[src/rtl/classifi_pkg.sv]
// classifi_pkg: shared constants, class index type and sequencer state encoding
package classifi_pkg;
    localparam int N_CLASS = 5;
    localparam int DATA_W  = 60;
    typedef logic [2:0] cls_idx_t;
    typedef enum logic [2:0] {IDLE, RUN, DRAIN, DECIDE, OUT} state_t;
endpackage

[src/rtl/vote_argmax.sv]
// vote_argmax: combinational argmax over per-class vote counters, lowest index wins ties
module vote_argmax
    import classifi_pkg::*;
#(
    parameter int CNT_W = 7
) (
    input  logic [N_CLASS-1:0][CNT_W-1:0] cnt_i,
    output cls_idx_t                      idx_o,
    output logic [N_CLASS-1:0]            onehot_o,
    output logic                          none_o
);
    logic [CNT_W-1:0] max_v;

    always_comb begin
        idx_o = '0;
        max_v = cnt_i[0];
        for (int i = 1; i < N_CLASS; i++)
            if (cnt_i[i] > max_v) begin
                idx_o = cls_idx_t'(i);
                max_v = cnt_i[i];
            end
        none_o   = max_v == '0;
        onehot_o = none_o ? '0 : N_CLASS'(1) << idx_o;
    end
endmodule

[src/rtl/classifi_vote_ctrl.sv]
// classifi_vote_ctrl: feeds samples to the classifier, tallies one-hot votes per frame
// and hands a majority-vote label downstream.
module classifi_vote_ctrl
    import classifi_pkg::*;
#(
    parameter int FRAME_LEN = 64,
    parameter int CNT_W     = $clog2(FRAME_LEN + 1)
) (
    input  logic               i_clk,
    input  logic               i_rst,
    input  logic               i_start,
    input  logic               i_din_valid,
    input  logic [DATA_W-1:0]  i_din,
    output logic               o_din_ready,
    output logic               o_cls_enable,
    output logic [DATA_W-1:0]  o_cls_din,
    input  logic [N_CLASS-1:0] i_cls_onehot,
    output logic               o_busy,
    output logic               o_result_valid,
    output logic [N_CLASS-1:0] o_result,
    output cls_idx_t           o_result_idx,
    output logic               o_result_none,
    output logic [CNT_W-1:0]   o_no_match_cnt,
    input  logic               i_result_ready
);
    state_t                       state_q, state_d;
    logic                         hs, last, single, tag1_q, tag2_q;
    logic [CNT_W-1:0]             sample_cnt_q, nm_q;
    logic [N_CLASS-1:0][CNT_W-1:0] votes_q;
    cls_idx_t                     win_idx;
    logic [N_CLASS-1:0]           win_oh;
    logic                         win_none;

    assign o_din_ready = state_q == RUN;
    assign o_busy      = state_q != IDLE;
    assign hs          = i_din_valid & o_din_ready;
    assign last        = hs && sample_cnt_q == CNT_W'(FRAME_LEN - 1);
    assign single      = |i_cls_onehot && !(|(i_cls_onehot & (i_cls_onehot - N_CLASS'(1))));

    vote_argmax #(.CNT_W(CNT_W)) u_argmax (
        .cnt_i   (votes_q),
        .idx_o   (win_idx),
        .onehot_o(win_oh),
        .none_o  (win_none)
    );

    always_ff @(posedge i_clk or posedge i_rst)
        if (i_rst) state_q <= IDLE;
        else       state_q <= state_d;

    // Leaving DRAIN once tag1 is empty means both tags are empty on entry to DECIDE.
    always_comb begin
        state_d = state_q;
        case (state_q)
            IDLE:    state_d = i_start ? RUN : IDLE;
            RUN:     state_d = last ? DRAIN : RUN;
            DRAIN:   state_d = tag1_q ? DRAIN : DECIDE;
            DECIDE:  state_d = OUT;
            OUT:     state_d = i_result_ready ? IDLE : OUT;
            default: state_d = IDLE;
        endcase
    end

    always_ff @(posedge i_clk or posedge i_rst) begin
        if (i_rst) begin
            o_cls_enable   <= 1'b0;
            o_cls_din      <= '0;
            tag1_q         <= 1'b0;
            tag2_q         <= 1'b0;
            sample_cnt_q   <= '0;
            nm_q           <= '0;
            votes_q        <= '0;
            o_result_valid <= 1'b0;
            o_result       <= '0;
            o_result_idx   <= '0;
            o_result_none  <= 1'b0;
            o_no_match_cnt <= '0;
        end else begin
            o_cls_enable <= hs;
            tag1_q       <= hs;
            tag2_q       <= tag1_q;
            if (hs) o_cls_din <= i_din;
            if (state_q == IDLE && i_start) begin
                sample_cnt_q   <= '0;
                nm_q           <= '0;
                votes_q        <= '0;
                o_no_match_cnt <= '0;
            end else begin
                if (hs) sample_cnt_q <= sample_cnt_q + CNT_W'(1);
                if (tag2_q && !single) nm_q <= nm_q + CNT_W'(1);
                for (int c = 0; c < N_CLASS; c++)
                    if (tag2_q && i_cls_onehot == (N_CLASS'(1) << c))
                        votes_q[c] <= votes_q[c] + CNT_W'(1);
            end
            if (state_q == DECIDE) begin
                o_result       <= win_oh;
                o_result_idx   <= win_idx;
                o_result_none  <= win_none;
                o_no_match_cnt <= nm_q;
                o_result_valid <= 1'b1;
            end
            if (state_q == OUT && i_result_ready) o_result_valid <= 1'b0;
        end
    end
endmodule

[config.mk]
export PLATFORM = asap7
export DESIGN_NAME = classifi_vote_ctrl
export DESIGN_NICKNAME = d
export VERILOG_FILES = /design/src/rtl/classifi_pkg.sv /design/src/rtl/vote_argmax.sv /design/src/rtl/classifi_vote_ctrl.sv
export SDC_FILE = /design/constraint.sdc
export NUM_CORES = 1
export LEC_CHECK = 0
export BUFFER_PORTS_ARGS = -buffer_cell BUFx2_ASAP7_75t_R
export CAP_MARGIN = 20
export CORE_ASPECT_RATIO = 1.5
export CORE_MARGIN = 1.2
export CORE_UTILIZATION = 30
export CORNER = BC
export DETAILED_ROUTE_END_ITERATION = 16
export GPL_TIMING_DRIVEN = 0
export SYNTH_ARGS = -nofsm -noshare
export SYNTH_HDL_FRONTEND = slang
export SYNTH_SLANG_ARGS = --single-unit
export TNS_END_PERCENT = 50
[constraint.sdc]
# times in ps, capacitances in fF
create_clock -name i_clk -period 1422 [get_ports i_clk]
set_input_delay 355.5 -clock i_clk [delete_from_list [all_inputs] [get_ports i_clk]]
set_output_delay 355.5 -clock i_clk [all_outputs]
set_load 2 [all_outputs]
[asap7_excerpts/config.mk]
# From asap7/config.mk (excerpt)
# The design's config.mk overrides what is set with ?=.
export DONT_USE_CELLS          = *x1p*_ASAP7* *xp*_ASAP7*
export DONT_USE_CELLS          += SDF* ICG*
export IO_PLACER_H             ?= M4
export IO_PLACER_V             ?= M5
export PLACE_DENSITY ?= 0.60
export MIN_ROUTING_LAYER       ?= M2
export MIN_CLK_ROUTING_LAYER   ?= M4
export MAX_ROUTING_LAYER       ?= M7
[asap7_excerpts/tech.lef]
# From asap7/lef/asap7_tech_1x_201209.lef (excerpt)
LAYER M1
  TYPE ROUTING ;
  DIRECTION VERTICAL ;
  PITCH 0.036 ;
  WIDTH 0.018 ;
END M1
LAYER M2
  TYPE ROUTING ;
  DIRECTION HORIZONTAL ;
  WIDTH 0.018 ;
  PITCH 0.045 0.036 ;
END M2
LAYER M3
  TYPE ROUTING ;
  DIRECTION VERTICAL ;
  PITCH 0.036 ;
  WIDTH 0.018 ;
END M3
LAYER M4
  TYPE ROUTING ;
  DIRECTION HORIZONTAL ;
  PITCH 0.048 ;
  WIDTH 0.024 ;
END M4
LAYER M5
  TYPE ROUTING ;
  DIRECTION VERTICAL ;
  PITCH 0.048 ;
  WIDTH 0.024 ;
END M5
LAYER M6
  TYPE ROUTING ;
  DIRECTION HORIZONTAL ;
  PITCH 0.064 ;
  WIDTH 0.032 ;
END M6
LAYER M7
  TYPE ROUTING ;
  DIRECTION VERTICAL ;
  PITCH 0.064 ;
  WIDTH 0.032 ;
  TYPE ROUTING ;
  DIRECTION VERTICAL ;
END M7
# From asap7/lef/asap7sc7p5t_28_R_1x_220121a.lef (excerpt)
SITE asap7sc7p5t
  CLASS CORE ;
  SIZE 0.054 BY 0.270 ;
END asap7sc7p5t
[asap7_excerpts/setRC.tcl]
# From asap7/setRC.tcl (excerpt)
# kohm/um and fF/um, for estimates until the routed wires are extracted.
set_layer_rc -layer M2 -resistance 4.62311E-02 -capacitance 1.84542E-01
set_layer_rc -layer M3 -resistance 3.63251E-02 -capacitance 1.53955E-01
set_layer_rc -layer M4 -resistance 2.03083E-02 -capacitance 1.89434E-01
set_layer_rc -layer M5 -resistance 1.93005E-02 -capacitance 1.71593E-01
set_layer_rc -layer M6 -resistance 1.18619E-02 -capacitance 1.76146E-01
set_layer_rc -layer M7 -resistance 1.25311E-02 -capacitance 1.47030E-01
set_wire_rc -signal -resistance 3.23151E-02 -capacitance 1.73323E-01
set_wire_rc -clock -resistance 5.13971E-02 -capacitance 1.44549E-01
[asap7_excerpts/cells.lib]
/* Excerpt of the cell library that the flow read, with its values unchanged. It holds, for a
   selection of cell families, the type with the most total area after synthesis of run 1. It also
   covers part of the worst setup path after synthesis of run 1. Delay tables are given for some
   arcs of that path, cut to the rows and columns near its slews and loads. Further tables are
   examples, with their first few index points only. Units and nominal conditions, the same in each
   file, are given once. Other cells, attributes and tables are omitted. */
/* asap7/lib/NLDM/asap7sc7p5t_AO_RVT_FF_nldm_211120.lib.gz */
library (asap7sc7p5t_AO_RVT_FF_nldm_211120) {
  delay_model : table_lookup;
  capacitive_load_unit (1,ff);
  leakage_power_unit : "1pW";
  time_unit : "1ps";
  voltage_unit : "1V";
  nom_temperature : 0;
  nom_voltage : 0.77;
  operating_conditions (PVT_0P77V_0C) {
    process : 1;
    temperature : 0;
    voltage : 0.77;
  }
  lu_table_template (delay_template_7x7_x1) {
    variable_1 : input_net_transition;
    variable_2 : total_output_net_capacitance;
  }
  power_lut_template (power_template_7x7_x1) {
    variable_1 : input_transition_time;
    variable_2 : total_output_net_capacitance;
  }
  cell (AO21x1_ASAP7_75t_R) {
    area : 0.08748;
    leakage_power () {
      value : 82.0151;
    }
    pin (Y) {
      direction : output;
      function : "(A1 * A2) + (B)";
      timing () {
        related_pin : "A1";
        timing_sense : positive_unate;
        timing_type : combinational;
        cell_fall (delay_template_7x7_x1) {
          index_1 ("5, 10");
          index_2 ("1.44, 2.88");
          values ( \
            "16.4411, 20.2241", \
            "17.9323, 21.7202" \
          );
        }
      }
      internal_power () {
        related_pin : "B";
        when : "(!A1 * !A2)";
        rise_power (power_template_7x7_x1) {
          index_1 ("5, 10");
          index_2 ("0.72, 1.44");
          values ( \
            "0.124563, 0.130423", \
            "0.118582, 0.123404" \
          );
        }
      }
    }
    pin (A1) {
      direction : input;
      capacitance : 0.620008;
    }
    pin (A2) {
      direction : input;
      capacitance : 0.634173;
    }
    pin (B) {
      direction : input;
      capacitance : 0.634463;
    }
  }
}
/* asap7/lib/NLDM/asap7sc7p5t_OA_RVT_FF_nldm_211120.lib.gz */
library (asap7sc7p5t_OA_RVT_FF_nldm_211120) {
  cell (OA21x2_ASAP7_75t_R) {
    area : 0.10206;
    leakage_power () {
      value : 118.393;
    }
    pin (Y) {
      direction : output;
      function : "(A1 * B) + (A2 * B)";
    }
    pin (A1) {
      direction : input;
      capacitance : 0.618357;
    }
    pin (A2) {
      direction : input;
      capacitance : 0.64849;
    }
    pin (B) {
      direction : input;
      capacitance : 0.636321;
    }
  }
}
/* asap7/lib/NLDM/asap7sc7p5t_SIMPLE_RVT_FF_nldm_211120.lib.gz */
library (asap7sc7p5t_SIMPLE_RVT_FF_nldm_250407) {
  lu_table_template (delay_template_7x7) {
    variable_1 : input_net_transition;
    variable_2 : total_output_net_capacitance;
  }
  cell (AND2x2_ASAP7_75t_R) {
    area : 0.08748;
    pin (Y) {
      direction : output;
      function : "(A * B)";
      timing () {
        related_pin : "B";
        timing_sense : positive_unate;
        timing_type : combinational;
        cell_rise (delay_template_7x7) {
          index_1 ("5, 10");
          index_2 ("1.44, 2.88");
          values ( \
            "14.5526, 17.064", \
            "16.0074, 18.5079" \
          );
        }
      }
    }
    pin (A) {
      direction : input;
      capacitance : 0.565527;
    }
    pin (B) {
      direction : input;
      capacitance : 0.577011;
    }
  }
  cell (NAND2x1_ASAP7_75t_R) {
    area : 0.08748;
    cell_leakage_power : 73.0228;
    leakage_power () {
      value : 73.0228;
    }
    pin (Y) {
      direction : output;
      function : "(!A) + (!B)";
    }
    pin (A) {
      direction : input;
      capacitance : 1.07898;
    }
    pin (B) {
      direction : input;
      capacitance : 1.08055;
    }
  }
  cell (NOR2x1_ASAP7_75t_R) {
    area : 0.08748;
    pin (Y) {
      direction : output;
      function : "(!A * !B)";
      timing () {
        related_pin : "B";
        timing_sense : negative_unate;
        timing_type : combinational;
        cell_fall (delay_template_7x7) {
          index_1 ("10, 20");
          index_2 ("0.72, 1.44");
          values ( \
            "7.09374, 9.07232", \
            "8.81029, 11.4265" \
          );
        }
      }
    }
    pin (A) {
      direction : input;
      capacitance : 1.08944;
    }
    pin (B) {
      direction : input;
      capacitance : 1.10419;
    }
  }
  cell (OR2x2_ASAP7_75t_R) {
    area : 0.08748;
    pin (Y) {
      direction : output;
      function : "(A) + (B)";
      timing () {
        related_pin : "B";
        timing_sense : positive_unate;
        timing_type : combinational;
        cell_fall (delay_template_7x7) {
          index_1 ("10, 20, 40");
          index_2 ("1.44, 2.88, 5.76");
          values ( \
            "17.7157, 20.1673, 24.2669", \
            "20.7449, 23.1828, 27.2918", \
            "25.3558, 27.8826, 32.067" \
          );
        }
      }
    }
    pin (A) {
      direction : input;
      capacitance : 0.574119;
    }
    pin (B) {
      direction : input;
      capacitance : 0.572042;
    }
  }
  cell (OR3x1_ASAP7_75t_R) {
    area : 0.08748;
    pin (Y) {
      direction : output;
      function : "(A) + (B) + (C)";
      timing () {
        related_pin : "C";
        timing_sense : positive_unate;
        timing_type : combinational;
        cell_fall (delay_template_7x7) {
          index_1 ("10, 20");
          index_2 ("1.44, 2.88, 5.76");
          values ( \
            "23.1986, 27.4568, 34.8433", \
            "24.8895, 29.1497, 36.5426" \
          );
        }
      }
    }
    pin (A) {
      direction : input;
      capacitance : 0.653695;
    }
    pin (B) {
      direction : input;
      capacitance : 0.613187;
    }
    pin (C) {
      direction : input;
      capacitance : 0.646268;
    }
  }
  cell (XOR2x2_ASAP7_75t_R) {
    area : 0.16038;
    pin (Y) {
      direction : output;
      function : "(A * !B) + (!A * B)";
      timing () {
        related_pin : "B";
        timing_sense : non_unate;
        timing_type : combinational;
        cell_rise (delay_template_7x7) {
          index_1 ("20, 40");
          index_2 ("1.44, 2.88, 5.76");
          values ( \
            "28.3523, 30.9757, 35.4471", \
            "32.7811, 35.3928, 39.8584" \
          );
        }
      }
    }
    pin (A) {
      direction : input;
      capacitance : 0.995826;
    }
    pin (B) {
      direction : input;
      capacitance : 1.08174;
    }
  }
}
/* asap7/lib/NLDM/asap7sc7p5t_SEQ_RVT_FF_nldm_220123.lib */
library (asap7sc7p5t_SEQ_RVT_FF_nldm_220123) {
  power_lut_template (passive_power_template_7x1) {
    variable_1 : input_transition_time;
  }
  cell (DFFASRHQNx1_ASAP7_75t_R) {
    area : 0.37908;
    leakage_power () {
      value : 190.671;
    }
    pin (QN) {
      direction : output;
      function : "IQN";
    }
    pin (CLK) {
      direction : input;
      capacitance : 0.503152;
      internal_power () {
        when : "(!D * !RESETN * !SETN * !QN)";
        rise_power (passive_power_template_7x1) {
          index_1 ("5, 10");
          values ( \
            "0.3345, 0.32966" \
          );
        }
      }
    }
    pin (D) {
      direction : input;
      capacitance : 0.623429;
    }
    pin (RESETN) {
      direction : input;
      capacitance : 0.802909;
    }
    pin (SETN) {
      direction : input;
      capacitance : 1.16446;
    }
    ff (IQN,IQNN) {
      clear : "!SETN";
      clocked_on : "CLK";
      next_state : "!D";
      preset : "!RESETN";
    }
  }
}
Word level (Yosys, flattened, before mapping)
Index checks and enable logic that the tools add are counted.
{"block": "totals", "ff_bits": 131, "wordCells": 95}
{"block": "op_classes", "n_addsub": 8, "magnitude_cmp": 4, "eq_ne": 10, "shifts": 1, "muxes": 28, "bitwise_logic": 2, "n_reduce_logical": 26}
{"op": "$mux W7", "n": 15}
{"op": "$add A7 B1 Y7 const B", "n": 7}
{"op": "$mux W35", "n": 1}
{"op": "$gt A7 B7 Y1", "n": 4}
{"op": "$reduce_bool A2 Y1", "n": 9}
{"op": "$pmux W3 S5", "n": 1}
{"op": "$logic_and A1 B1 Y1", "n": 10}
{"op": "$reduce_or A5 Y1", "n": 2}
{"op": "$eq A7 B6 Y1 const B", "n": 1}
{"op": "$logic_not A7 Y1", "n": 1}
{"op": "$eq A3 B2 Y1 const B", "n": 2}
{"op": "$mux W2", "n": 3}
{"op": "$mux W3", "n": 2}
{"op": "$and A5 B5 Y5", "n": 1}
{"op": "$eq A5 B1 Y1 const B", "n": 1}
{"op": "$eq A5 B2 Y1 const B", "n": 1}
{"op": "$eq A5 B3 Y1 const B", "n": 1}
{"op": "$eq A5 B4 Y1 const B", "n": 1}
{"op": "$eq A5 B5 Y1 const B", "n": 1}
{"op": "$mux W1", "n": 5}
{"op": "$mux W5", "n": 1}
{"op": "$shl A1 B3 Y5 const A", "n": 1}
{"op": "$sub A5 B1 Y5 const B", "n": 1}
{"op": "$eq A3 B1 Y1 const B", "n": 1}
{"op": "other kinds (5)", "n": 6}

Longest topological paths before layout
Gate-level depths: netlist of run 1.
{"block": "logic_depth", "ltp_word": 10, "ltp_mapped": 22, "ltp_nobuf": 18}

Cells and area by module
Synthesis of run 1 repeated with hierarchy kept, for this count alone.
{"block": "unflattened", "hier_cells": 887, "hier_area_um2": 118.871}
{"module": "classifi_vote_ctrl", "n_inst": 1, "cells_each": 617, "area_each_um2": 90.381, "seq_area_each_um2": 49.659}
{"module": "vote_argmax", "n_inst": 1, "cells_each": 270, "area_each_um2": 28.489, "seq_area_each_um2": 0.000}

Worst setup path after synthesis of run 1
No wires, ideal clock.
{"block": "synth_timing", "path_type": "input to register", "from": "input port i_cls_onehot[0]", "to": "register nm_q[5]", "arrival_ps": 539.6, "t_required_ps": 1407.4, "setup_slack_ps": 867.8, "cell_stages": 9, "path_buffers": 0, "cell_sequence": "OR2x2 NOR2x1 AO221x1 AO21x1 OR3x1 OR2x2 OR3x1 XOR2x2 AND2x2"}
{"block": "synth_between", "elab_chain_len": 8}
{"item": "start, declared", "line_no": "classifi_vote_ctrl.sv:17", "rtl": "input logic [N_CLASS-1:0] i_cls_onehot,"}
{"item": "$sub A5 B1 Y5", "line_no": "classifi_vote_ctrl.sv:38", "rtl": "assign single = |i_cls_onehot && !(|(i_cls_onehot & (i_cls_onehot - N_CLASS'(1))));"}
{"item": "$and A5 B5 Y5", "line_no": "classifi_vote_ctrl.sv:38"}
{"item": "$reduce_or A5 Y1", "line_no": "classifi_vote_ctrl.sv:38"}
{"item": "$logic_not A1 Y1", "line_no": "classifi_vote_ctrl.sv:38"}
{"item": "$logic_and A1 B1 Y1 *", "line_no": "classifi_vote_ctrl.sv:38"}
{"item": "$logic_not A1 Y1 *", "line_no": "classifi_vote_ctrl.sv:90", "rtl": "if (tag2_q && !single) nm_q <= nm_q + CNT_W'(1);"}
{"item": "$logic_and A1 B1 Y1 *", "line_no": "classifi_vote_ctrl.sv:90"}
{"item": "$reduce_bool A2 Y1 (no line) *"}
{"item": "end signal, assigned", "line_no": "classifi_vote_ctrl.sv:90"}
{"item": "end, declared", "line_no": "classifi_vote_ctrl.sv:28", "rtl": "logic [CNT_W-1:0] sample_cnt_q, nm_q;"}
Mark *: on every way between the ends. The rest lies on a longest branch, timed or not.
A chain may end at the register's enable or synchronous reset.

Worst setup path after layout of run 1
{"block": "layout_timing", "from": "register votes_q[6] (netlist name)", "to": "register o_result[4]"}
{"block": "layout_between", "elab_chain_len": 10}
{"item": "start, declared", "line_no": "classifi_vote_ctrl.sv:29", "rtl": "logic [N_CLASS-1:0][CNT_W-1:0] votes_q;"}
{"item": "start signal, assigned by index", "line_no": "classifi_vote_ctrl.sv:93", "rtl": "votes_q[c] <= votes_q[c] + CNT_W'(1);"}
{"item": "$gt A7 B7 Y1", "line_no": "vote_argmax.sv:18", "rtl": "if (cnt_i[i] > max_v) begin"}
{"item": "$mux W7", "line_no": "vote_argmax.sv:18"}
{"item": "$gt A7 B7 Y1", "line_no": "vote_argmax.sv:18"}
{"item": "$mux W7", "line_no": "vote_argmax.sv:18"}
{"item": "$gt A7 B7 Y1", "line_no": "vote_argmax.sv:18"}
{"item": "$mux W7", "line_no": "vote_argmax.sv:18"}
{"item": "$gt A7 B7 Y1", "line_no": "vote_argmax.sv:18"}
{"item": "$mux W7 / $mux W3 (equally long branches)", "line_no": "vote_argmax.sv:18"}
{"item": "$logic_not A7 Y1 / $shl A1 B3 Y5 (equally long branches)", "line_no": "vote_argmax.sv:22, vote_argmax.sv:23"}
{"item": "$mux W5 *", "line_no": "vote_argmax.sv:23", "rtl": "onehot_o = none_o ? '0 : N_CLASS'(1) << idx_o;"}
{"item": "end signal, assigned", "line_no": "classifi_vote_ctrl.sv:96", "rtl": "o_result <= win_oh;"}
{"item": "end, declared", "line_no": "classifi_vote_ctrl.sv:20", "rtl": "output logic [N_CLASS-1:0] o_result,"}
Marks and branches as above.

The excerpt's cells in the synthesized netlist of run 1
{"cell": "DFFASRHQNx1", "n": 130, "area_um2": 49.280}
{"cell": "AO21x1", "n": 96, "area_um2": 8.398}
{"cell": "OA21x2", "n": 71, "area_um2": 7.246}
{"cell": "NAND2x1", "n": 77, "area_um2": 6.736}
{"cell": "OR3x1", "n": 49, "area_um2": 4.287}
{"cell": "OR2x2", "n": 36, "area_um2": 3.149}
{"cell": "AND2x2", "n": 31, "area_um2": 2.712}
{"cell": "XOR2x2", "n": 7, "area_um2": 1.123}
{"cell": "NOR2x1", "n": 11, "area_um2": 0.962}
{"cell": "other types (36)", "n": 374, "area_um2": 34.132}
{"cell": "total", "n": 882, "area_um2": 118.025}

Cell delays on the worst setup path before layout of run 1
No wires, ideal clock.
{"block": "synth_launch", "path_type": "input to register", "port_arrival_ps": 355.5}
{"cell": "OR2x2", "pins": "A->Y", "edges": "rise->rise", "input_transition_ps": 0.0, "load_cap_fF": 2.74, "cell_delay_ps": 14.9, "out_arrival_ps": 370.4}
{"cell": "NOR2x1", "pins": "B->Y", "edges": "rise->fall", "input_transition_ps": 11.6, "load_cap_fF": 1.12, "cell_delay_ps": 8.5, "out_arrival_ps": 378.9}
{"cell": "AO221x1", "pins": "A2->Y", "edges": "fall->fall", "input_transition_ps": 9.2, "load_cap_fF": 0.61, "cell_delay_ps": 21.6, "out_arrival_ps": 400.5}
{"cell": "AO21x1", "pins": "A1->Y", "edges": "fall->fall", "input_transition_ps": 8.3, "load_cap_fF": 2.30, "cell_delay_ps": 19.7, "out_arrival_ps": 420.1}
{"cell": "OR3x1", "pins": "C->Y", "edges": "fall->fall", "input_transition_ps": 14.8, "load_cap_fF": 2.25, "cell_delay_ps": 26.4, "out_arrival_ps": 446.6}
{"cell": "OR2x2", "pins": "B->Y", "edges": "fall->fall", "input_transition_ps": 16.4, "load_cap_fF": 3.40, "cell_delay_ps": 22.8, "out_arrival_ps": 469.4}
{"cell": "OR3x1", "pins": "C->Y", "edges": "fall->fall", "input_transition_ps": 13.1, "load_cap_fF": 3.40, "cell_delay_ps": 29.3, "out_arrival_ps": 498.7}
{"cell": "XOR2x2", "pins": "B->Y", "edges": "fall->rise", "input_transition_ps": 21.8, "load_cap_fF": 0.58, "cell_delay_ps": 27.2, "out_arrival_ps": 525.9}
{"cell": "AND2x2", "pins": "B->Y", "edges": "rise->rise", "input_transition_ps": 6.8, "load_cap_fF": 0.62, "cell_delay_ps": 13.7, "out_arrival_ps": 539.6}
{"block": "synth_capture", "arrival_ps": 539.6, "t_required_ps": 1407.4, "setup_slack_ps": 867.8}

==> reports/summary.json, run 1 <==
{
  "status": "finished, final reports clean",
  "critPathRequiredTime_ps": 1466,
  "max_freq_mhz": 1669,
  "postSynth.asyncResetShare": 1.000,
  "global_route_wire_length_before_repair_um": 4485,
  "worst_setup_path_end": "o_result[4]$_DFFE_PP0P_",
  "synth.avg_cell_area_um2": 0.1338,
  "fin_tns_setup_ps": 0,
  "synth.most_common_cell": "DFFASRHQNx1",
  "most_frequent_cells_after_synthesis": "DFFASRHQNx1, INVx1, AO21x1, NAND2x1, OA21x2",
  "worst-path-buf-inv": 3,
  "post_synth_main_area_contributors": "DFFASRHQNx1, AO21x1, OA21x2",
  "synth_cell_type_count": 45,
  "critical_path_arrival_ps": 643,
  "largest_delay_share_family_worst_path": "compound AO/OA/AOI/OAI gates",
  "postCtsSetupBuffers": 0,
  "via_count": 8965,
  "rr_startpoint": "votes_q[6]$_DFFE_PP0P_",
  "clk-insertion-delay-late_ps": 61,
  "timing.critical_path.fanout_max": 10,
  "dr.pass1.iters": 4,
  "timing_hold_violations_final": 0,
  "largest_net_degree_at_the_start_of_global_routing": 59,
  "area_delta_synth_final_pct": 25.79,
  "route.detailed.wl_per_inst_um": 2.081,
  "floorplan.rows": 89,
  "critical_path.max_stage_delay_ps": 59,
  "routed_wirelength_um": 2853,
  "maxCapViolCount": 0,
  "synth_largest_area_cell": "DFFASRHQNx1",
  "clock_tree.buffer_depth": 2,
  "dpl.hpwl_um": 2287,
  "timing_worst_setup_path_type": "flop to flop",
  "globalRoute.totalOverflow": 0,
  "primary_ff_master_synth": "DFFASRHQNx1",
  "post_cts.resized_instances": 0,
  "grt_util_all_layers": 0.07070,
  "hold_fix_buffer_count_after_cts": 0,
  "setup.worst_path.end_class": "flop",
  "cts_tree": "done",
  "floorplan.core_area_um2": 388.0,
  "reg2reg_slack_ps": 823,
  "die_width_um": 18.59,
  "worstMarginPinSlew_ps": 115.5,
  "final_max_slew_viols": 0,
  "final_nets": 1250,
  "cts_root_buf": "BUFx8",
  "grt_setup_unrepaired": "false",
  "synthesis_stage_register_bit_count": 130,
  "yosysWarnings": 1,
  "clock-skew-final_ps": 6.555,
  "via_per_inst": 6.539,
  "path_cells": "NAND2x2 -> AOI221x1 -> AO32x1 -> BUFx6f -> AO21x1 -> AO32x1 -> OR4x1 -> OA31x2 -> BUFx6f -> AO21x1 -> OA211x2 -> OR4x1 -> AO22x2 -> BUFx6f -> AND2x4 -> OA211x2 -> OA22x2 -> OR5x1 -> AOI211x1 -> AO21x2",
  "timing.critical_path.slowest_stage_cell": "DFFASRHQNx1",
  "max-slew-margin-rel": 0.6389,
  "netlist_area_before_placement_um2": 118.0,
  "setup_viol": 0,
  "synth_seq_area_share": 0.4175,
  "worst_setup_path_startpoint": "votes_q[6]$_DFFE_PP0P_",
  "drt_iter0_drc": 228,
  "drc": 0,
  "cts_htree_levels": 4,
  "layoutNonFillerInstCount": 1371,
  "clk_transition_reported_paths_ps": 10,
  "place.port_buffers": 148,
  "route.antenna.remaining_nets": 0,
  "post_synth_inst_count": 882,
  "cts.sink_count": 130,
  "number_of_global_route_vias_before_repair": 8514,
  "post_route_minimum_period_ps": 599.1,
  "whs_ps": 39.58,
  "synth_top_area_frac": 0.4175,
  "antenna_cells": 0,
  "r2r.worst_path.cells": 20,
  "tritoncts.num_buffers": 17,
  "die_height_um": 26.69,
  "gp_congestion": 0.5310,
  "layout-drive-gt1-share": 0.3613,
  "floorplan.io_pins": 150,
  "crit_path_frequent_cell": "BUFx6f",
  "timing.final.crit_share": 0.4213,
  "cp.depth": 20,
  "hp-class": "flop to flop",
  "reg2reg_to": "o_result[4]$_DFFE_PP0P_",
  "worstSetupStartpointType": "flop",
  "post-place-cells": 1339,
  "design.die.area_um2": 496.3,
  "initial_utilization": 0.3042
}
-- metrics by stage --
stage                     worst slack (ps)  instance area [µm²]  utilization
final                                822.9                148.5       0.3827
after global routing                 808.3                148.5       0.3827
after CTS                            821.2                148.5       0.3827
after detailed placement             832.7                140.3       0.3617
after global placement               724.2                139.6       0.3599
after floorplan                      824.5                123.7            -
-- per-layer routing --
metal	wire length [µm]	global-route usage	vias up
M1	-	-	3446
M2	979	0.1388	5005
M3	1475	0.1493	449
M4	323	0.03800	65
M5	74	0.01846	0
M6	0	0	0
M7	0	0	-
-- state kept, by name, indices dropped and copies added, names as in the netlist --
signal          count
tag2_q              1
o_cls_din          60
o_result_none       1
votes_q            35
o_result_valid      1
nm_q                7
o_result            5
state_q             3
tag1_q              1
o_result_idx        2
o_no_match_cnt      7
sample_cnt_q        7
-- cells in the final DEF (no fill, tap or decap), drive strengths merged, types with 9 or more instances in the layout --
master / instances
AND2: 33
AND3: 60
AO21: 97
AO221: 12
AOI21: 9
BUF: 227
DFFASRHQN: 130
INV: 129
NAND2: 78
NOR2: 11
OA21: 71
OA211: 10
OAI21: 16
OR2: 36
OR3: 50
OR4: 11
TIEHI: 130
XNOR2: 11
XOR2: 9
-- final cells by class --
class	instances	area (µm²)
multi-input cells	572	58.41
clock inverters	13	2.377
tie cells	130	5.686
clock buffers	19	5.774
inverters	121	5.336
flip-flops and latches	130	49.28
repair buffers	150	11.43
plain buffers	58	4.986
fillers	1935	239.5
well taps	178	5.190
-- worst min path at each step --
stage	start	to	slack (ps)	depth (start not counted)
6_report	nm_q[1]$_DFFE_PP0P_	o_no_match_cnt[1]$_DFFE_PP0P_	40	1
5_1_grt	nm_q[4]$_DFFE_PP0P_	o_no_match_cnt[4]$_DFFE_PP0P_	40	1
4_1_cts	tag1_q$_DFF_PP0_	tag2_q$_DFF_PP0_	33	1
3_5_place_dp	nm_q[2]$_DFFE_PP0P_	o_no_match_cnt[2]$_DFFE_PP0P_	42	1
3_3_place_gp	nm_q[6]$_DFFE_PP0P_	o_no_match_cnt[6]$_DFFE_PP0P_	42	1
2_1_floorplan	nm_q[6]$_DFFE_PP0P_	o_no_match_cnt[6]$_DFFE_PP0P_	40	1
-- logic make-up after synthesis --
group,after synthesis,synth area share
xor gates and xnor gates,20,0.02742
and+or+nand+nor,300,0.2329
AOI/OAI and AO/OA,251,0.2335
other,1,0.0003706
buffers and inverters,179,0.08721
DFF,130,0.4175
adders and majority gates,1,0.001112
Power of run 1 is left out: the tool's default activity adds up to more than one toggle a clock period on the data nets, which glitch-free logic cannot reach.
==> run 2, diff against run 1 <==
clock period = 520 ps   (was 1422 ps; I/O delays follow)
==> run 2 against run 1 <==
Compared with the run above: the run now ends with setup timing unresolved; die area is the same; clock skew shrank 0.33 ps; hold slack lost 2.3 ps; critical path depth grew 1; non-clock buffer count grew 44; fmax grew 8.7%; design area grew 2.7%; wire length grew 3.5%; worst setup slack lost 850 ps; sequential cell count is the same; via count grew 2.4%; critical path type unchanged; critical endpoint is now o_result_idx[0]$_DFFE_PP0P_.
==> reports/summary.json, run 2 (synthesis results as in run 1) <==
{
  "timing.critical_path.fanout_max": 5,
  "clk_transition_reported_paths_ps": 11,
  "place.port_buffers": 148,
  "setup.worst_path.end_class": "flop",
  "gp_congestion": 0.5261,
  "timing.critical_path.slowest_stage_cell": "DFFASRHQNx1",
  "worstSetupStartpointType": "flop",
  "design.die.area_um2": 496.3,
  "violated_checks": "setup timing",
  "setup_viol": 8,
  "cts.sink_count": 130,
  "reg2reg_to": "o_result_idx[0]$_DFFE_PP0P_",
  "grt_util_all_layers": 0.07244,
  "worstMarginPinSlew_ps": 105.3,
  "maxCapViolCount": 0,
  "cts_root_buf": "BUFx8",
  "cts_tree": "done",
  "m2_length_um": 1012,
  "critical_path.max_stage_delay_ps": 55,
  "finalCoreUtilization": 0.3931,
  "final_max_slew_viols": 0,
  "initial_utilization": 0.3042,
  "worst_setup_path_end": "o_result_idx[0]$_DFFE_PP0P_",
  "global_route_wire_length_before_repair_um": 4579,
  "timing_hold_violations_final": 0,
  "route.detailed.wl_per_inst_um": 2.088,
  "floorplan.rows": 89,
  "layout-drive-gt1-share": 0.3880,
  "regMostFlops": "o_cls_din",
  "max-slew-margin-rel": 0.6709,
  "die_width_um": 18.59,
  "clk-insertion-delay-late_ps": 60,
  "via_count": 9181,
  "final_cell_mix": "BUFx2, DFFASRHQNx1, TIEHIx1, INVx1, AO21x1",
  "fin_tns_setup_ps": -212.9,
  "route.antenna.remaining_nets": 0,
  "most_common_cell_after_layout_fill_and_taps_aside": "BUFx2",
  "hp-class": "flop to flop",
  "antenna_cells": 0,
  "critical_path_arrival_ps": 592,
  "globalRoute.totalOverflow": 0,
  "cts_htree_levels": 4,
  "via_per_inst": 6.488,
  "nFillCells": 1922,
  "largest_register_ffs": 60,
  "dpl.hpwl_um": 2279,
  "clock-skew-final_ps": 6.222,
  "max_freq_mhz": 1815,
  "hold_fix_buffer_count_after_cts": 0,
  "dr.pass1.iters": 3,
  "timing.final.ws_setup_ps": -31.06,
  "m3_length_um": 1565,
  "status": "finished, violations left",
  "rr_startpoint": "votes_q[12]$_DFFE_PP0P_",
  "timing_worst_setup_path_type": "flop to flop",
  "place_area_um2": 140.3,
  "clock_tree.buffer_depth": 2,
  "r2r.worst_path.cells": 21,
  "postLayoutCellArea_um2": 152.5,
  "final_nets": 1294,
  "routed_wirelength_um": 2954,
  "die_height_um": 26.69,
  "worst_setup_path_startpoint": "votes_q[12]$_DFFE_PP0P_",
  "critPathRequiredTime_ps": 561,
  "timing.final.crit_share": 1.060,
  "drt_iter0_drc": 102,
  "drc": 0,
  "area_delta_synth_final_pct": 29.22,
  "largest_registers": "o_cls_din: 60 flops, votes_q: 35 flops",
  "number_of_global_route_vias_before_repair": 8691,
  "path_cells": "XOR2x1 -> AO221x2 -> OR3x1 -> OA22x2 -> OA211x2 -> AO32x1 -> AOI221x1 -> OA31x2 -> BUFx6f -> NOR3x1 -> OR3x1 -> OR4x1 -> OR4x1 -> BUFx6f -> OA211x2 -> OR2x2 -> AOI211x1 -> AND4x1 -> AOI211x1 -> BUFx6f -> AOI211x1",
  "detailroute.wirelength.m4_um": 308,
  "reg2reg_slack_ps": -31,
  "post_route_minimum_period_ps": 551.1,
  "largest_net_degree_at_the_start_of_global_routing": 58,
  "grt_setup_unrepaired": "true",
  "floorplan.io_pins": 150,
  "tritoncts.num_buffers": 17,
  "floorplan.core_area_um2": 388.0
}
==> run 2: worst min path at each step <==
stage	endpoint	cells after the start	slack (ps)	startpoint
finish	tag2_q$_DFF_PP0_	1	37	tag1_q$_DFF_PP0_
global route	tag2_q$_DFF_PP0_	1	39	tag1_q$_DFF_PP0_
CTS	tag2_q$_DFF_PP0_	1	38	tag1_q$_DFF_PP0_
detailed placement	o_no_match_cnt[2]$_DFFE_PP0P_	1	41	nm_q[2]$_DFFE_PP0P_
global placement	o_no_match_cnt[6]$_DFFE_PP0P_	1	41	nm_q[6]$_DFFE_PP0P_
floorplan	o_no_match_cnt[6]$_DFFE_PP0P_	1	40	nm_q[6]$_DFFE_PP0P_
==> run 2: layer usage <==
| metal | share of wire | up-vias | track usage |
|---|---|---|---|
| M5 | 0.023 | 0 | 0.01774 |
| M1 | - | 3535 | - |
| M4 | 0.10 | 68 | 0.03721 |
| M2 | 0.34 | 5114 | 0.1367 |
| M3 | 0.53 | 464 | 0.1596 |
| M7 | 0 | - | 0 |
| M6 | 0 | 0 | 0 |
==> run 2: timing repair <==
| item | in CTS | in global routing |
|---|---|---|
| setup endpoints to repair | 8 | 8 |
| setup buffers | 36 | 4 |
| gates cloned | 4 | 0 |
| gates resized for setup | 15 | 1 |
| pin swaps | 24 | 20 |
==> run 2: worst max-delay path: cells and delay by family (launching register included) <==
family / cells / cell delay [ps]
buffers and inverters: 3 / 56
flip-flops: 1 / 55
AND/OR/NAND/NOR: 7 / 173
XOR/XNOR: 1 / 25
AO/OA/AOI/OAI: 10 / 218
==> run 2: area by class of cell <==
class / count / area, µm² / area share
sequential: 130 / 49.28 / 0.3231
tie: 130 / 5.686 / 0.03728
tap: 178 / 5.190 / 0.03403
buffer: 58 / 5.249 / 0.03442
multi-input combinational: 572 / 58.54 / 0.3838
timing repair buffer: 194 / 15.48 / 0.1015
inverter: 121 / 5.365 / 0.03518
clock buffer: 20 / 5.949 / 0.03901
clock inverter: 12 / 1.764 / 0.01157
==> run 2: through the flow <==
step           instances  setup WS (ps)  hold WS [ps]
2_1_floorplan       1011         -20.08         40.09
3_3_place_gp        1337         -58.98         41.21
3_5_place_dp        1339         -58.19         41.32
4_1_cts             1411         -26.77         37.90
5_1_grt             1415         -43.64         39.25
6_report            1415         -31.06         37.28
Power of run 2 is left out for the same reason.
==> run 3, diff against run 2 <==
PLACE_DENSITY = 0.48   (was unset)
==> run 3 against run 2 <==
Compared with the run above: the flow still finishes with violations (setup timing); sequential share of layout area up 0.26 points; critical path type unchanged; die area unchanged; cell count down 0.85%; wire length up 2.9%; critical endpoint unchanged.
==> reports/summary.json, run 3 (synthesis results as in run 1) <==
{
  "status": "finished, violations left",
  "violated_checks": "setup timing",
  "via_per_inst": 6.402,
  "regMostFlops": "o_cls_din",
  "routed_wirelength_um": 3041,
  "dr.pass1.iters": 6,
  "die_width_um": 18.59,
  "route.antenna.remaining_nets": 0,
  "floorplan.rows": 89,
  "number_of_global_route_vias_before_repair": 8605,
  "worstSetupStartpointType": "flop",
  "crit_path_frequent_cell": "BUFx6f",
  "final_max_slew_viols": 0,
  "timing.critical_path.slowest_stage_cell": "DFFASRHQNx1",
  "pre_cts_slack_ps": -65.91,
  "clock_tree.buffer_depth": 2,
  "cts_root_buf": "BUFx8",
  "route.detailed.wl_per_inst_um": 2.167,
  "layout-drive-gt1-share": 0.3845,
  "dpl.hpwl_um": 2371,
  "global_route_wire_length_before_repair_um": 4668,
  "largest_register_ffs": 60,
  "initial_utilization": 0.3042,
  "post_route_minimum_period_ps": 550.4,
  "design.die.area_um2": 496.3,
  "critical_path.max_stage_delay_ps": 55,
  "die_height_um": 26.69,
  "drt_iter0_drc": 158,
  "timing_worst_setup_path_type": "flop to flop",
  "clk_transition_reported_paths_ps": 12,
  "gp_congestion": 0.5382,
  "grt_setup_unrepaired": "true",
  "antenna_cells": 0,
  "cts_tree": "done",
  "worstMarginPinSlew_ps": 102.3,
  "max_freq_mhz": 1817,
  "place.port_buffers": 148,
  "hp-class": "flop to flop",
  "floorplan.core_area_um2": 388.0,
  "hold_fix_buffer_count_after_cts": 0,
  "setup_viol": 8,
  "final_cell_mix": "BUFx2, DFFASRHQNx1, TIEHIx1, INVx1, AO21x1",
  "area_delta_synth_final_pct": 28.18,
  "floorplan.io_pins": 150,
  "path_cells": "XOR2x1 -> AO221x2 -> BUFx6f -> OA31x2 -> BUFx6f -> AO221x1 -> AO32x1 -> OR4x1 -> OA31x2 -> BUFx6f -> AO21x1 -> OA211x2 -> OR4x1 -> AO22x2 -> BUFx6f -> OA211x2 -> OR2x2 -> AO21x1 -> OR5x1 -> AOI211x1 -> BUFx6f -> AOI211x1",
  "most_common_cell_after_layout_fill_and_taps_aside": "BUFx2",
  "drc": 0,
  "timing.final.ws_setup_ps": -30.44,
  "final_nets": 1282,
  "setup.worst_path.end_class": "flop",
  "clock-skew-final_ps": 7.288,
  "tritoncts.num_buffers": 17,
  "grt_util_all_layers": 0.07511,
  "clk-insertion-delay-late_ps": 62,
  "cts.sink_count": 130,
  "largest_net_degree_at_the_start_of_global_routing": 51,
  "via_count": 8982,
  "cts_htree_levels": 4,
  "largest_delay_share_family_worst_path": "compound AO/OA/AOI/OAI gates",
  "timing.final.crit_share": 1.059,
  "timing.critical_path.fanout_max": 8,
  "largest_registers": "o_cls_din: 60 flops, votes_q: 35 flops",
  "max-slew-margin-rel": 0.6802,
  "critical_path_arrival_ps": 600,
  "maxCapViolCount": 0,
  "globalRoute.totalOverflow": 0,
  "worst-path-buf-inv": 5,
  "timing_hold_violations_final": 0,
  "critPathRequiredTime_ps": 570
}
==> run 3: final cells by class <==
class	count	area [µm²]
tie cells	130	5.686
clock buffers	20	5.847
flip-flops and latches	130	49.28
plain buffers	58	5.249
fillers	2084	236.7
inverters	121	5.395
repair buffers	182	14.38
clock inverters	12	1.589
well taps	178	5.190
multi-input cells	572	58.67
==> run 3: path summary, 6_finish.rpt <==
check / start / end / slack, ps / cells past startpoint
max: votes_q[12]$_DFFE_PP0P_ / o_result_idx[0]$_DFFE_PP0P_ / -30 / 22
min: tag1_q$_DFF_PP0_ / tag2_q$_DFF_PP0_ / 36 / 1
max reg2reg: votes_q[12]$_DFFE_PP0P_ / o_result_idx[0]$_DFFE_PP0P_ / -30 / 22
min reg2reg: tag1_q$_DFF_PP0_ / tag2_q$_DFF_PP0_ / 36 / 1
max in group asynchronous: i_rst / votes_q[10]$_DFFE_PP0P_ / 317 / 4
min in group asynchronous: i_rst / o_cls_din[41]$_DFFE_PP0P_ / 87 / 2
==> run 3: stage by stage <==
stage | cell area, µm² | instances | hold slack (ps) | utilization | setup TNS (ps)
after floorplan | 123.7 | 1011 | 40.09 | - | -61.20
after global placement | 139.7 | 1337 | 41.65 | 0.3600 | -403.9
after detailed placement | 140.3 | 1339 | 41.50 | 0.3617 | -419.5
after CTS | 151.1 | 1402 | 40.80 | 0.3895 | -249.1
after global routing | 151.3 | 1403 | 37.23 | 0.3899 | -327.3
final | 151.3 | 1403 | 35.79 | 0.3899 | -215.6
==> run 3: timing repair <==
| action | 4_1_cts | 5_1_grt |
|---|---|---|
| resized for setup | 15 | 2 |
| gates cloned | 2 | 1 |
| setup buffers | 29 | 0 |
| pin swaps | 28 | 13 |
| setup endpoints to repair | 8 | 8 |
==> run 3: per-layer routing <==
metal  part of all wire  vias to the layer above  wire [µm]  global-route usage
M7                    0                        -          0                   0
M6                    0                        0          0                   0
M5                0.019                        2         59             0.01548
M4                 0.10                       69        311             0.04382
M3                 0.53                      374       1624              0.1664
M2                 0.34                     5029       1045              0.1385
M1                    -                     3508          -                   -
Power of run 3 is left out for the same reason.
